File: config.mk
export PLATFORM = ihp-sg13g2
export DESIGN_NAME = melody_sequencer
export DESIGN_NICKNAME = d
export VERILOG_FILES = /design/src/rtl/melody_pkg.sv /design/src/rtl/melody_sequencer_rom.sv /design/src/rtl/melody_sequencer.sv
export SDC_FILE = /design/constraint.sdc
export NUM_CORES = 1
export LEC_CHECK = 0
export ABC_AREA = 1
export BUFFER_PORTS_ARGS = -buffer_cell sg13g2_buf_4
export CORE_ASPECT_RATIO = 1.75
export CORE_UTILIZATION = 50
export DETAILED_ROUTE_END_ITERATION = 16
export GPL_ROUTABILITY_DRIVEN = 0
export PLACE_DENSITY = 0.7
export SLEW_MARGIN = 10
export SYNTH_ARGS = -nofsm -noshare
export SYNTH_HDL_FRONTEND = slang
export SYNTH_SLANG_ARGS = --single-unit
File: constraint.sdc
create_clock -name clk -period 2.2 [get_ports clk]
set_input_delay 0.11 -clock clk [delete_from_list [all_inputs] [get_ports clk]]
set_output_delay 0.11 -clock clk [all_outputs]
set_load 0.01 [all_outputs]
File: src/rtl/melody_pkg.sv
// Shared definitions for the melody sequencer: note codes, song entry
// layout, FSM state encoding and the note-to-button decoder.
package melody_pkg;

   localparam logic [3:0] NOTE_REST = 4'd0;
   localparam logic [3:0] NOTE_C4   = 4'd1;
   localparam logic [3:0] NOTE_D4   = 4'd2;
   localparam logic [3:0] NOTE_E4   = 4'd3;
   localparam logic [3:0] NOTE_F4   = 4'd4;
   localparam logic [3:0] NOTE_G4   = 4'd5;
   localparam logic [3:0] NOTE_A4   = 4'd6;
   localparam logic [3:0] NOTE_B4   = 4'd7;
   localparam logic [3:0] NOTE_C5   = 4'd8;
   localparam logic [3:0] NOTE_END  = 4'd15;

   typedef struct packed {
      logic [3:0] note;
      logic [1:0] dur;
   } entry_t;

   typedef enum logic [2:0] {
      ST_IDLE,
      ST_LOAD,
      ST_PLAY,
      ST_GAP,
      ST_DONE
   } state_t;

   // Codes 9..14 fall through to silence, same as an explicit rest.
   function automatic logic [7:0] note2onehot(input logic [3:0] note);
      logic [7:0] oh;
      oh = 8'h00;
      case (note)
         NOTE_C4: oh = 8'h01;
         NOTE_D4: oh = 8'h02;
         NOTE_E4: oh = 8'h04;
         NOTE_F4: oh = 8'h08;
         NOTE_G4: oh = 8'h10;
         NOTE_A4: oh = 8'h20;
         NOTE_B4: oh = 8'h40;
         NOTE_C5: oh = 8'h80;
         default: oh = 8'h00;
      endcase
      return oh;
   endfunction

endpackage

File: src/rtl/melody_sequencer_rom.sv
// Fixed song table; the only place the tune itself is defined.
// Unused slots hold END so a short song stops cleanly.
module melody_rom
   import melody_pkg::*;
(
   input  logic [3:0] addr,
   output entry_t     entry
);

   always_comb begin
      entry = '{note: NOTE_END, dur: 2'd0};
      case (addr)
         4'd0:    entry = '{note: NOTE_C4,   dur: 2'd0};
         4'd1:    entry = '{note: NOTE_REST, dur: 2'd0};
         4'd2:    entry = '{note: NOTE_G4,   dur: 2'd1};
         4'd3:    entry = '{note: NOTE_C5,   dur: 2'd3};
         default: entry = '{note: NOTE_END,  dur: 2'd0};
      endcase
   end

endmodule

File: src/rtl/melody_sequencer.sv
// Autonomous tune player driving the piezo note-select lines:
// steps through the song table with a silent gap after every note.
module melody_sequencer
   import melody_pkg::*;
#(
   parameter int TICKS_PER_BEAT = 12_500_000,
   parameter int GAP_CYCLES     = 1_250_000,
   parameter int SONG_LEN       = 16
) (
   input  logic       clk,
   input  logic       rst,
   input  logic       start,
   input  logic       stop,
   input  logic       loop_en,
   output logic [7:0] btn_out,
   output logic       busy,
   output logic       done,
   output logic [3:0] note_idx
);

   localparam int CW = $clog2(4 * TICKS_PER_BEAT);
   localparam int IW = 5;

   state_t         state_q, state_d;
   logic [IW-1:0]  idx_q, idx_d;
   logic [CW-1:0]  cnt_q, cnt_d;
   logic [7:0]     btn_q, btn_d;
   logic           busy_q, busy_d;
   logic           done_q, done_d;

   entry_t         rom_entry;
   logic           at_end;
   logic [CW-1:0]  play_cnt;

   melody_rom u_rom (
      .addr  (idx_q[3:0]),
      .entry (rom_entry)
   );

   // Index SONG_LEN is one past the table, hence the extra index bit.
   assign at_end = (rom_entry.note == NOTE_END) ||
                   (idx_q == IW'(SONG_LEN));

   assign play_cnt = CW'((int'(rom_entry.dur) + 1) * TICKS_PER_BEAT
                         - GAP_CYCLES - 1);

   always_comb begin
      state_d = state_q;
      idx_d   = idx_q;
      cnt_d   = cnt_q;
      btn_d   = btn_q;
      busy_d  = busy_q;
      done_d  = 1'b0;
      if (stop) begin
         state_d = ST_IDLE;
         idx_d   = '0;
         cnt_d   = '0;
         btn_d   = 8'h00;
         busy_d  = 1'b0;
      end else begin
         case (state_q)
            ST_IDLE: begin
               if (start) begin
                  state_d = ST_LOAD;
                  idx_d   = '0;
                  busy_d  = 1'b1;
               end
            end
            ST_LOAD: begin
               // An END at entry 0 finishes even when looping.
               if (at_end) begin
                  if (loop_en && idx_q != '0) begin
                     idx_d = '0;
                  end else begin
                     state_d = ST_DONE;
                     busy_d  = 1'b0;
                     done_d  = 1'b1;
                  end
               end else begin
                  btn_d   = note2onehot(rom_entry.note);
                  cnt_d   = play_cnt;
                  state_d = ST_PLAY;
               end
            end
            ST_PLAY: begin
               if (cnt_q == '0) begin
                  btn_d   = 8'h00;
                  cnt_d   = CW'(GAP_CYCLES - 1);
                  state_d = ST_GAP;
               end else begin
                  cnt_d = cnt_q - CW'(1);
               end
            end
            ST_GAP: begin
               if (cnt_q == '0) begin
                  idx_d   = idx_q + IW'(1);
                  state_d = ST_LOAD;
               end else begin
                  cnt_d = cnt_q - CW'(1);
               end
            end
            ST_DONE: begin
               state_d = ST_IDLE;
            end
            default: begin
               state_d = ST_IDLE;
            end
         endcase
      end
   end

   always_ff @(posedge clk or posedge rst) begin
      if (rst) begin
         state_q <= ST_IDLE;
         idx_q   <= '0;
         cnt_q   <= '0;
         btn_q   <= 8'h00;
         busy_q  <= 1'b0;
         done_q  <= 1'b0;
      end else begin
         state_q <= state_d;
         idx_q   <= idx_d;
         cnt_q   <= cnt_d;
         btn_q   <= btn_d;
         busy_q  <= busy_d;
         done_q  <= done_d;
      end
   end

   assign btn_out  = btn_q;
   assign busy     = busy_q;
   assign done     = done_q;
   assign note_idx = idx_q[3:0];

endmodule

Yosys cells after proc, flatten, opt, wreduce, memory -nomap -nowiden

Memories as Yosys holds them, arrays and structs flattened.
Cells that the tools add are included.

Bitwise logic cells: 0
Equality and inequality tests: 17
Magnitude comparators: 0
Divide/modulo/power cells: 0
Shifts and indexed selects: 0
Reductions and logical operators: 15
Multiply operators: 1
$add $sub $neg: 5
Muxes and demuxes: 32

Operators by type and width:

| operator                                            | number |
|---|---|
| 2-to-1 mux 26 bit                                   | 4 |
| one-hot mux 26 bit (3 select lines)                 | 1 |
| logical NOT 26 bit                                  | 1 |
| subtractor 26 x 1 -> 26 bit, second input constant  | 1 |
| subtractor 26 x 2 -> 26 bit, second input constant  | 1 |
| subtractor 26 x 21 -> 26 bit, second input constant | 1 |
| 2-to-1 mux 5 bit                                    | 5 |
| 2-to-1 mux 8 bit                                    | 3 |
| != test 3 bit, second input constant                | 8 |
| one-hot mux 6 bit (4 select lines)                  | 1 |
| multiplier 3 x 19 -> 21 bit, second input constant  | 1 |
| 2-to-1 mux 3 bit                                    | 6 |
| one-hot mux 8 bit (2 select lines)                  | 1 |
| one-hot mux 5 bit (3 select lines)                  | 1 |
| one-hot mux 3 bit (4 select lines)                  | 1 |
| equality test 4 x 2 -> 1 bit, second input constant | 2 |
| 2-to-1 mux 1 bit                                    | 8 |
| AND reduction 4 bit                                 | 2 |
| nonzero test 4 bit                                  | 2 |
| equality test 3 x 2 -> 1 bit, second input constant | 2 |
| AND reduction 3 bit                                 | 2 |
| nonzero test 3 bit                                  | 2 |
| adder 5 x 1 -> 5 bit, second input constant         | 1 |
| equality test 5 bit, second input constant          | 1 |
| 12 further kinds                                    | 12 |

ROM bits: 128
Bits in writable memories: 0
Bits in registers: 44
Memories kept: 1
Output and inout bits: 14
Word-level logic and storage cells: 77
Latch bits: 0

Memory list:

| name            | words | bits a word | rd ports | clocked after memory_dff | write ports | line             | source |
|---|---|---|---|---|---|---|---|
| (no name shown) | 16    | 8           | 1        | 0                        | 0           | melody_pkg.sv:33 | `case (note)` |

Logic depth before layout (Yosys ltp)

Gate-level depths: netlist (run 1).

Word-level depth: 9
Mapped depth: 15
Mapped depth without buffers: 14

Cells and area by module

Synthesis (run 1) repeated with hierarchy kept, for this count alone.

Cell total of the unflattened synthesis: 360
Area total of the unflattened synthesis: 4,835.3 µm²

Modules (own cells, without submodules):

| module           | area an instance (µm²) | sequential area each (µm²) | instances | cells each |
|---|---|---|---|---|
| melody_sequencer | 4,759.1                | 2,155.5                    | 1         | 351 |
| melody_rom       | 76.2                   | 0.0                        | 1         | 9 |

Worst setup path after synthesis (run 1)

OpenSTA, ideal clock, no wires.

Path kind: reg-to-reg
Start point: register cnt_q[0]
End point: register cnt_q[0]
Data arrival time: 1,587 ps
Cell stages (with the launch flop): 14
Buffers on the path: 1
Required time: 2,078 ps
Clock period less this slack: 1,709 ps
Setup slack: 491 ps
Library setup time: 122 ps
Cell sequence: dfrbpq_1 nor2_2 nand4_1 nor3_2 nand4_1 nor3_2 nand3_1 nor2_2 nand2_2 nand2_2 nor2_2 buf_4 o21ai_1 nand2_1

Word-level cells in the longest chain between the ends: 4
Elaborated cells between the ends (all ways): 8
Classes of those cells: add/sub: 1; eq/ne: 1; mux: 4; reduce/logical: 2

Ends and longest elaborated chain:

| element                                                                  | line                                           | source |
|---|---|---|
| start: declaration                                                       | melody_sequencer.sv:26                         | `logic [CW-1:0] cnt_q, cnt_d;` |
| start signal: assignment                                                 | melody_sequencer.sv:123                        | `cnt_q <= cnt_d;` |
| subtractor 26 x 1 -> 26 bit / logical NOT 26 bit (equally long branches) | -                                              |  |
| 2-to-1 mux 26 bit, on equally long branches                              | melody_sequencer.sv:95, melody_sequencer.sv:86 |  |
| one-hot mux 26 bit (3 select lines)                                      | melody_sequencer.sv:61                         | `case (state_q)` |
| 2-to-1 mux 26 bit                                                        | melody_sequencer.sv:54                         | `if (stop) begin` |

Parallel ways exist; a longest one is shown, timed or not. The select of a mux whose other input is x is not followed.
A chain may end at the register's enable or synchronous reset.

Worst setup path in the final report (run 1)

Start point: register cnt_q[0]
End point: register cnt_q[12]

Same word-level chain as after synthesis.

==> metrics.md, run 1 <==
| Metric | Value |
|---|---|
| Layout area overhead | 8.02% |
| Initial antenna violation count | 0 |
| Mapped Area | 4430 sq um |
| Ratio of cells with drive above 1 in the final layout | 8.42% |
| N_diodes | 0 |
| Sequential area share after synthesis | 43.1% |
| GR Util All Layers | 7.13% |
| FILL cells | 512 |
| DR WL/cell | 20.8 microns |
| Max IR drop VDD | 3.38 mV |
| Register-to-register path setup slack | 0.20 ns |
| Ys flop type | dfrbpq_1 |
| GRT overflow | 0 |
| Die Footprint | 16900 sq um |
| Core Footprint | 8530 sq um |
| DR WL Metal4 | 490 microns |
| Vert. Die Dim | 160 microns |
| Status | finished clean |
| Nets | 386 |
| Top Ports | 19 |
| Drt drc | 0 |
| Clock buffer depth | 2 |
| Max-fanout violation count | 0 |
| Clock Latency Late Sink | 0.23 ns |
| Slew margin rel. | 87.9% |
| Clock Sinks | 39 |
| Reg2reg start | cnt_q[0] |
| Tcrit/Tclk final | 90.8% |
| DRT Pass-1 Iters | 4 |
| Clock transition at path regs | 0.05 ns |
| Final count of negative-setup-slack endpoints | 0 |
| DR iter-0 viols | 118 |
| Avg Vias per Cell | 6.01 |
| Worst slack at placement | 0.221 ns |
| Max H-tree Level | 3 |
| Metal2 Wirelength | 4620 microns |
| DR vias | 2283 |
| Post-CTS sizing | 0 |
| HPWL Detailed | 6310 microns |
| Hold Path Stages | 2 |
| CTS tree | done |
| Post-layout power | 1.65 mW |
| Fin cells | 380 |
| Post-CTS Setup Bufs | 0 |
| Cells after DPL | 367 |
| Fin worst setup slack | 0.202 ns |
| YS warnings | 1 |
| Netlist cell types | 26 |
| Synthesized instance count | 350 |
| Root Driver | buf_4 |
| Cell area power density | 345 nW/um^2 |
| Die width | 106 microns |
| Avg Cell Area, Syn | 12.7 sq um |
| Final Hold Viols | 0 |
| Placement row count | 32 |
| Buffers on Ports | 13 |
| Worst-Margin Slew | 0.304 ns |
| Hold crit path type | input port to flop |
| Drt total wl | 7910 microns |
| Clock Skews | 0.00674 ns |
| Final Core Density | 56.1% |
| Starting density of the core | 51.9% |
| Leak | 249 nW |
| Critical Path End Type | flop |
| #FFs+latches synth | 39 |
| Post-route antenna net violation count | 0 |
| Max FO, Critical Path | 8 |
| Max_cap viols | 0 |
| R2r endpoint | cnt_q[12] |
| FF-to-FF path depth | 12 |
| Fin Setup TNS | 0 ns |
| Min-delay src | stop |
| Vias in the first global route | 2110 |
| N_taps | 0 |
| Critical path class | flop to flop |
| Critical Path RT | 2.28 ns |
| Minimum clock period | 2.00 ns |
| Max Freq | 0.500 GHz |
| Hold Path End | state_q[1] |
| Worst Setup Start Kind | flop |
| Largest net degree at the start of global routing | 9 |
| RSZ-0062 raised after global routing | no |
| Final Max Tran Viols | 0 |
| WP data arrival | 2.08 ns |
| Post-CTS Hold Fix Bufs | 0 |
| TritonCTS buffer count | 9 |
| First-pass GRT wire length | 13100 microns |
| Routed wl Metal3 | 2770 microns |
==> logic make-up (layout without fill, tap and decap cells) <==
logic type,Yosys count,after routing,share of synthesized area (%)
buf+inv,58,84,8.43
other cells,1,5,0.164
flops,39,39,43.1
compound gates,44,44,9.05
mux,1,1,0.409
simple gates,198,198,35.9
xor+xnor,9,9,2.95
==> cell usage after synthesis, types with 2 or more instances <==
| cell type | instances | area (sq um) |
|---|---|---|
| nor2_1 | 26 | 189 |
| nand4_1 | 3 | 32.7 |
| a21oi_1 | 12 | 109 |
| xnor2_1 | 7 | 102 |
| buf_4 | 3 | 43.5 |
| nand2_1 | 109 | 791 |
| inv_1 | 39 | 212 |
| nor3_1 | 11 | 99.8 |
| nand3_1 | 27 | 245 |
| nand2b_1 | 7 | 63.5 |
| nand2_2 | 2 | 21.8 |
| dfrbpq_1 | 39 | 1910 |
| or2_1 | 2 | 18.1 |
| o21ai_1 | 31 | 281 |
| xor2_1 | 2 | 29.0 |
| nor2b_1 | 2 | 18.1 |
| buf_1 | 14 | 102 |
| nor2_2 | 3 | 32.7 |
| nand3b_1 | 3 | 38.1 |
| nor3_2 | 2 | 32.7 |
==> per-layer routing <==
layer | up-vias | share of wire [%] | global-route usage, %
Metal5 | - | 0.32 | 0
Metal2 | 1022 | 58 | 20.7
Metal1 | 1194 | - | -
Metal4 | 2 | 6.2 | 0.0824
Metal3 | 65 | 35 | 8.89
==> flip-flops by register name, summed over array words and instances (netlist names) <==
register / cells
cnt_q: 26
idx_q: 5
btn_out: 3
state_q: 3
busy: 1
done: 1
==> critical path, cell delays in order, from the launching register on <==
cell and delay [ns]:
dfrbpq_1 0.21, nor2_2 0.10, nand4_1 0.22, nor3_2 0.12
nand4_1 0.16, nor3_2 0.18, nand3_1 0.18, nor2_2 0.12
nand2_2 0.06, nand2_2 0.10, buf_2 0.15, inv_2 0.10
o21ai_1 0.14
==> how the worst max path moves through the flow <==
stage | start | to | slack [ns] | cells after the start
6_report | cnt_q[0] | cnt_q[12] | 0.20 | 12
3_5_place_dp | cnt_q[0] | cnt_q[22] | 0.22 | 13
2_1_floorplan | cnt_q[0] | cnt_q[0] | 0.49 | 13
5_1_grt | cnt_q[0] | cnt_q[12] | 0.01 | 12
4_1_cts | cnt_q[0] | cnt_q[22] | 0.21 | 13
3_3_place_gp | cnt_q[0] | cnt_q[22] | 0.24 | 13
==> cell type report <==
type	instances	area, sq um	area share (%)
inverters	40	220	4.59
multi-input cells	252	2140	44.7
tie cells	5	36.3	0.758
repair buffers	34	345	7.20
flip-flops and latches	39	1910	39.9
clock inverters	1	5.44	0.114
clock buffers	9	131	2.73
==> per-stage QoR <==
step | area, sq um | hold WS (ns)
floorplan | 4460 | 0.258
global placement | 4630 | 0.289
detailed placement | 4630 | 0.287
CTS | 4770 | 0.0716
global route | 4790 | 0.0609
finish | 4790 | 0.0846
==> layout by cell type, fill, tap and decap left out <==
cell type / netlist / layout
nor2_2: 3 / 3
xnor2_1: 7 / 7
or2_1: 2 / 2
nor2b_1: 2 / 2
buf_2: 1 / 2
mux2_1: 1 / 1
xor2_1: 2 / 2
nand2_2: 2 / 2
nand2b_1: 7 / 7
o21ai_1: 31 / 31
and2_1: 1 / 1
buf_1: 14 / 19
inv_2: 1 / 1
nand2_1: 109 / 109
a22oi_1: 1 / 1
a21oi_1: 12 / 12
nand4_1: 3 / 3
nor2_1: 26 / 26
tielo: 1 / 5
nand3_1: 27 / 27
dfrbpq_1: 39 / 39
buf_4: 3 / 22
nor3_2: 2 / 2
nand3b_1: 3 / 3
inv_1: 39 / 40
nor3_1: 11 / 11
==> report_power, final <==
part | total (mW) | switching, mW | internal, mW
Clock | 0.314 | 0.162 | 0.151
Combinational | 0.262 | 0.166 | 0.0960
Sequential | 1.08 | 0.0360 | 1.04
Total | 1.65 | 0.364 | 1.29
Power figures use the tool's default switching activity.
==> run 2, diff against run 1 <==
--- a/config.mk
+++ b/config.mk
@@ -8,10 +8,10 @@
 export ABC_AREA = 1
 export BUFFER_PORTS_ARGS = -buffer_cell sg13g2_buf_4
 export CORE_ASPECT_RATIO = 1.75
-export CORE_UTILIZATION = 50
+export CORE_UTILIZATION = 55
 export DETAILED_ROUTE_END_ITERATION = 16
 export GPL_ROUTABILITY_DRIVEN = 0
-export PLACE_DENSITY = 0.7
+export PLACE_DENSITY = 0.76
 export SLEW_MARGIN = 10
 export SYNTH_ARGS = -nofsm -noshare
 export SYNTH_HDL_FRONTEND = slang
==> run 2 against run 1 <==
  * Clock skew shrank 0.0011 ns
  * Highest routed layer is now Metal4
  * Routed wire length grew 1.1%
  * First-iteration DRC count grew 45%
==> metrics.md, run 2 (synthesized netlist as in run 1, its figures left out) <==
| Metric | Value |
|---|---|
| Clock Sinks | 39 (unchanged) |
| Worst-Margin Slew | 0.269 ns (was 0.304 ns) |
| DRT Pass-1 Iters | 4 (unchanged) |
| RSZ-0062 raised after global routing | no (unchanged) |
| Clock Skews | 0.00560 ns (was 0.00674 ns) |
| Status | finished clean (unchanged) |
| Avg Vias per Cell | 6.05 (was 6.01) |
| Max H-tree Level | 3 (unchanged) |
| Crit path depth | 13 (was 12) |
| Clock transition at path regs | 0.04 ns (was 0.05 ns) |
| Delay-heaviest family, CP | simple AND/OR/NAND/NOR gates (unchanged) |
| Post-route antenna net violation count | 0 (unchanged) |
| DR vias | 2312 (was 2283) |
| TritonCTS buffer count | 9 (unchanged) |
| Most frequent cells in the layout | nand2_1 (109), inv_1 (40), dfrbpq_1 (39) (unchanged) |
| Die width | 103 microns (was 106 microns) |
| FF/Latch Area | 1910 sq um (unchanged) |
| Minimum clock period | 1.97 ns (was 2.00 ns) |
| Max reg flops | 26 (unchanged) |
| Tcrit/Tclk final | 89.4% (was 90.8%) |
| Worst Setup Start Kind | flop (unchanged) |
| Max IR drop VDD | 2.77 mV (was 3.38 mV) |
| Post-layout power | 1.65 mW (about the same) |
| Fin worst setup slack | 0.233 ns (was 0.202 ns) |
| Max FO, Critical Path | 8 (unchanged) |
| Crit-path max cell delay | 0.22 ns (about the same) |
| Top Registers | cnt_q x26, idx_q x5 (unchanged) |
| N_taps | 0 (unchanged) |
| Biggest register | cnt_q (unchanged) |
| Clock share of power | 18.7% (was 19.0%) |
| Top Ports | 19 (unchanged) |
| Vias in the first global route | 2121 (was 2110) |
| Max_cap viols | 0 (unchanged) |
| Slew margin rel. | 89.3% (was 87.9%) |
| Fin Setup TNS | 0 ns (unchanged) |
| Root Driver | buf_4 (unchanged) |
| Critical Path End Type | flop (unchanged) |
| Largest net degree at the start of global routing | 9 (unchanged) |
| Hold crit path type | input port to flop (unchanged) |
| Cells after DPL | 369 (was 367) |
| Cell area power density | 343 nW/um^2 (was 345 nW/um^2) |
| Fin cells | 382 (was 380) |
| Power Internal | 1.29 mW (about the same) |
| Clock buffer depth | 2 (unchanged) |
| WP data arrival | 2.07 ns (was 2.08 ns) |
| Routed wl Metal3 | 2610 microns (was 2770 microns) |
| Drt drc | 0 (unchanged) |
| Final Max Tran Viols | 0 (unchanged) |
| Combinational share of power | 16.0% (was 15.9%) |
| CTS tree | done (unchanged) |
| Hold Path Stages | 2 (unchanged) |
| GRT overflow | 0 (unchanged) |
| Number of buffers and inverters on the critical path | 2 (unchanged) |
| Worst slack at placement | 0.214 ns (was 0.221 ns) |
| Drt total wl | 8000 microns (was 7910 microns) |
| N_diodes | 0 (unchanged) |
| Ratio of cells with drive above 1 in the final layout | 8.12% (was 8.42%) |
| Starting density of the core | 56.3% (was 51.9%) |
| Post-CTS Hold Fix Bufs | 0 (unchanged) |
| Max Freq | 0.508 GHz (was 0.500 GHz) |
| Area taken by multi-input logic gates | 2140 sq um (unchanged) |
| Buffers on Ports | 13 (unchanged) |
| Initial antenna violation count | 0 (unchanged) |
| Vert. Die Dim | 154 microns (was 160 microns) |
| DR WL/cell | 20.9 microns (was 20.8 microns) |
| DR iter-0 viols | 171 (was 118) |
| Worst path cell trace | nor2_2, nand4_1, nor3_2, nand4_1, nor3_2, nand3_1, nor2_2, nand2_2, nand2_2, buf_1, buf_2, nand2_1, o21ai_1 (was nor2_2, nand4_1, nor3_2, nand4_1, nor3_2, nand3_1, nor2_2, nand2_2, nand2_2, buf_2, inv_2, o21ai_1) |
| Post-CTS sizing | 0 (unchanged) |
| HPWL Detailed | 6410 microns (was 6310 microns) |
| CP max stage cell | nand4_1 (unchanged) |
| Final count of negative-setup-slack endpoints | 0 (unchanged) |
| Clock Latency Late Sink | 0.23 ns (about the same) |
| Most common cell after layout, fill and taps aside | nand2_1 (unchanged) |
| Max-fanout violation count | 0 (unchanged) |
| Critical path class | flop to flop (unchanged) |
| Nets | 388 (was 386) |
| Metal2 Wirelength | 4610 microns (was 4620 microns) |
| Flop pwr share | 65.2% (was 65.1%) |
| GR Util All Layers | 7.64% (was 7.13%) |
| FILL cells | 461 (was 512) |
| First-pass GRT wire length | 13100 microns (about the same) |
| Final Hold Viols | 0 (unchanged) |
| Leak | 206 nW (was 249 nW) |
| Switching Share | 21.9% (was 22.1%) |
| Core Footprint | 7870 sq um (was 8530 sq um) |
| FF-to-FF path depth | 13 (was 12) |
| DR WL Metal4 | 777 microns (was 490 microns) |
| Critical Path RT | 2.30 ns (was 2.28 ns) |
| Net load switching power | 0.361 mW (was 0.364 mW) |
| Die Footprint | 15800 sq um (was 16900 sq um) |
| Placement row count | 31 (was 32) |
| Layout area overhead | 8.31% (was 8.02%) |
| Final Core Density | 61.0% (was 56.1%) |
run 2: cell types whose count changed in the layout (fill, tap and decap cells not counted), sizes merged:
cell  delta
buf      +2
run 2: final cells by class:
cell class	count	share of cell area [%]
Tie cell	5	0.756
Sequential cell	39	39.8
Inverter	40	4.57
Clock buffer	9	2.72
Clock inverter	1	0.113
Timing Repair Buffer	36	7.45
Multi-Input combinational cell	252	44.6
run 2: metrics by stage:
step	hold WS (ns)	instance area, sq um
finish	0.0813	4800
global route	0.0653	4800
CTS	0.0716	4780
detailed placement	0.287	4640
global placement	0.286	4640
floorplan	0.258	4460
run 2: power groups by stage:
stage	combinational, mW	clock (mW)	sequential (mW)
after floorplan	0.191	0	1.08
after global placement	0.256	0	1.09
after detailed placement	0.260	0	1.09
after CTS	0.262	0.314	1.08
after global routing	0.300	0.345	1.08
final	0.264	0.309	1.07
run 2: worst paths after layout:
kind,start,to,slack [ns]
setup / recovery,cnt_q[0],cnt_q[4],0.23
hold / removal,stop,state_q[1],0.08
setup reg to reg,cnt_q[0],cnt_q[4],0.23
hold reg to reg,btn_out[0],btn_out[0],0.30
max in group asynchronous,rst,cnt_q[10],1.47
min in group asynchronous,rst,btn_out[0],0.17
run 2: metal layers:
layer	share of wire (%)	track usage (%)	up-vias
Metal5	0	0	-
Metal4	9.7	0	0
Metal3	33	8.75	99
Metal2	58	23.9	1019
Metal1	-	-	1194
run 2: repair_timing:
action / 4_1_cts / 5_1_grt
hold endpoints to repair: 0 / 0
setup buffers: 0 / 3
setup endpoints to repair: 0 / 4
==> run 3, diff against run 2 <==
--- a/config.mk
+++ b/config.mk
@@ -9,6 +9,7 @@
 export BUFFER_PORTS_ARGS = -buffer_cell sg13g2_buf_4
 export CORE_ASPECT_RATIO = 1.75
 export CORE_UTILIZATION = 55
+export CTS_BUF_LIST = sg13g2_buf_8
 export DETAILED_ROUTE_END_ITERATION = 16
 export GPL_ROUTABILITY_DRIVEN = 0
 export PLACE_DENSITY = 0.76
==> run 3 against run 2 <==
  * First-iteration DRC count up 4.1%
  * Sequential power barely moved
  * Count of clock-buffer cells in the layout stayed put
  * Cell count stayed put
  * Via count up 0.26%
  * Register-to-register slack about the same
  * Power up 11%
  * Die area unchanged
  * Final area grew 1.7%
  * Critical path type unchanged
  * Largest cell class unchanged
  * Largest power group unchanged
==> metrics.md, run 3 (synthesized netlist as in run 1, its figures left out) <==
| Metric | Value |
|---|---|
| Vert. Die Dim | 154 microns (unchanged) |
| CP max stage cell | nand4_1 (unchanged) |
| WP data arrival | 2.01 ns (was 2.07 ns) |
| Clock Sinks | 39 (unchanged) |
| Delay-heaviest family, CP | simple AND/OR/NAND/NOR gates (unchanged) |
| GR Util All Layers | 7.66% (was 7.64%) |
| Buffers on Ports | 13 (unchanged) |
| TritonCTS buffer count | 9 (unchanged) |
| Clock buffer depth | 2 (unchanged) |
| Critical Path End Type | flop (unchanged) |
| Die Footprint | 15800 sq um (unchanged) |
| Top Ports | 19 (unchanged) |
| Biggest register | cnt_q (unchanged) |
| Crit-path max cell delay | 0.22 ns (about the same) |
| DP Area | 4640 sq um (unchanged) |
| Nets | 388 (unchanged) |
| Metal2 Wirelength | 4900 microns (was 4610 microns) |
| Max Freq | 0.508 GHz (about the same) |
| Vias in the first global route | 2126 (was 2121) |
| HPWL Detailed | 6410 microns (unchanged) |
| Final count of negative-setup-slack endpoints | 0 (unchanged) |
| Critical Path RT | 2.24 ns (was 2.30 ns) |
| Largest net degree at the start of global routing | 9 (unchanged) |
| Final Max Tran Viols | 0 (unchanged) |
| Core Footprint | 7870 sq um (unchanged) |
| Post-route antenna net violation count | 0 (unchanged) |
| Register-to-register path setup slack | 0.23 ns (about the same) |
| DR vias | 2318 (was 2312) |
| Fin Setup TNS | 0 ns (unchanged) |
| Status | finished clean (unchanged) |
| Avg Vias per Cell | 6.07 (was 6.05) |
| Max FO, Critical Path | 8 (unchanged) |
| Max-fanout violation count | 0 (unchanged) |
| Clock Skews | 0.00361 ns (was 0.00560 ns) |
| Max reg flops | 26 (unchanged) |
| Number of buffers and inverters on the critical path | 2 (unchanged) |
| N_taps | 0 (unchanged) |
| Ratio of cells with drive above 1 in the final layout | 8.12% (unchanged) |
| RSZ-0062 raised after global routing | no (unchanged) |
| CTS tree | done (unchanged) |
| Most frequent cells in the layout | nand2_1 (109), inv_1 (40), dfrbpq_1 (39) (unchanged) |
| Clock transition at path regs | 0.03 ns (was 0.04 ns) |
| Layout area overhead | 10.2% (was 8.31%) |
| Top Registers | cnt_q x26, idx_q x5 (unchanged) |
| R2r endpoint | cnt_q[4] (unchanged) |
| Min-delay src | stop (unchanged) |
| Worst Setup Start Kind | flop (unchanged) |
| FF-to-FF path depth | 13 (unchanged) |
| Reg2reg start | cnt_q[0] (unchanged) |
| Drt drc | 0 (unchanged) |
| Slew margin rel. | 89.4% (was 89.3%) |
| Starting density of the core | 56.3% (unchanged) |
| N_diodes | 0 (unchanged) |
| Die width | 103 microns (unchanged) |
| Clock Latency Late Sink | 0.17 ns (was 0.23 ns) |
| Routed wl Metal3 | 2630 microns (was 2610 microns) |
| Max_cap viols | 0 (unchanged) |
| Tcrit/Tclk final | 89.5% (was 89.4%) |
| Root Driver | buf_8 (was buf_4) |
| Cell area power density | 374 nW/um^2 (was 343 nW/um^2) |
| Post-route cell area | 4880 sq um (was 4800 sq um) |
| First-pass GRT wire length | 13100 microns (about the same) |
| Hold crit path type | input port to flop (unchanged) |
| Initial antenna violation count | 0 (unchanged) |
| Leak | 204 nW (was 206 nW) |
| Worst path cell trace | nor2_2, nand4_1, nor3_2, nand4_1, nor3_2, nand3_1, nor2_2, nand2_2, nand2_2, buf_1, buf_2, nand2_1, o21ai_1 (unchanged) |
| Final Hold Viols | 0 (unchanged) |
| DR WL Metal4 | 478 microns (was 777 microns) |
| Min Hold Slack | 0.145 ns (was 0.0813 ns) |
| DR WL/cell | 20.9 microns (about the same) |
| Minimum clock period | 1.97 ns (about the same) |
| Max H-tree Level | 3 (unchanged) |
| Critical path class | flop to flop (unchanged) |
| DR iter-0 viols | 178 (was 171) |
| Max IR drop VDD | 9.96 mV (was 2.77 mV) |
| DRT Pass-1 Iters | 4 (unchanged) |
| Worst-Margin Slew | 0.265 ns (was 0.269 ns) |
| Hold Path End | state_q[1] (unchanged) |
| Most common cell after layout, fill and taps aside | nand2_1 (unchanged) |
| Placement row count | 31 (unchanged) |
| GRT overflow | 0 (unchanged) |
| Drt total wl | 8000 microns (about the same) |
| Post-CTS Hold Fix Bufs | 0 (unchanged) |
| Hold Path Stages | 2 (unchanged) |
==> run 3: layout make-up <==
class                           count  area [sq um]
Timing Repair Buffer               36           357
Clock inverter                      1          5.44
Fill cell                         452          2990
Multi-Input combinational cell    252          2140
Tie cell                            5          36.3
Clock buffer                        9           212
Sequential cell                    39          1910
Inverter                           40           220
==> run 3: worst max-delay path by stage <==
stage	start	cells past startpoint	slack, ns	endpoint
2_1_floorplan	cnt_q[0]	13	0.49	cnt_q[0]
3_3_place_gp	cnt_q[0]	13	0.32	cnt_q[4]
3_5_place_dp	cnt_q[0]	13	0.21	cnt_q[4]
4_1_cts	cnt_q[0]	13	0.21	cnt_q[4]
5_1_grt	cnt_q[0]	13	0.03	cnt_q[4]
6_report	cnt_q[0]	13	0.23	cnt_q[4]
==> run 3: timing repair <==
action | CTS | global route
endpoints found under the hold margin | 0 | 0
setup buffers | 0 | 3
gates resized for setup | 0 | 0
endpoints found under the setup margin | 0 | 4
==> run 3: per-layer routing <==
metal	track usage [%]	part of all wire [%]	vias to the layer above
Metal5	0	0	-
Metal4	0.0928	6.0	0
Metal3	8.86	33	83
Metal2	23.8	61	1041
Metal1	-	-	1194
==> run 3: where the power goes <==
group / internal [mW] / switching (mW) / total, mW
sequential: 1.04 / 0.0360 / 1.08
combinational: 0.0955 / 0.169 / 0.264
clock: 0.301 / 0.183 / 0.484
==> run 3: stage by stage <==
stage	std cells	utilization [%]	total power [mW]	worst slack, ns
6_report	382	62.0	1.83	0.231
5_1_grt	382	62.0	1.91	0.0327
4_1_cts	379	61.7	1.83	0.207
3_5_place_dp	369	59.0	1.35	0.214
3_3_place_gp	369	59.0	1.34	0.316
2_1_floorplan	354	-	1.27	0.491
==> run 3: worst register-to-register path: cells and delay by family, from the launching register on <==
family / cells / stage delay [ns]
buf+inv: 2 / 0.29
compound gates: 1 / 0.05
simple gates: 10 / 1.29
flops: 1 / 0.20
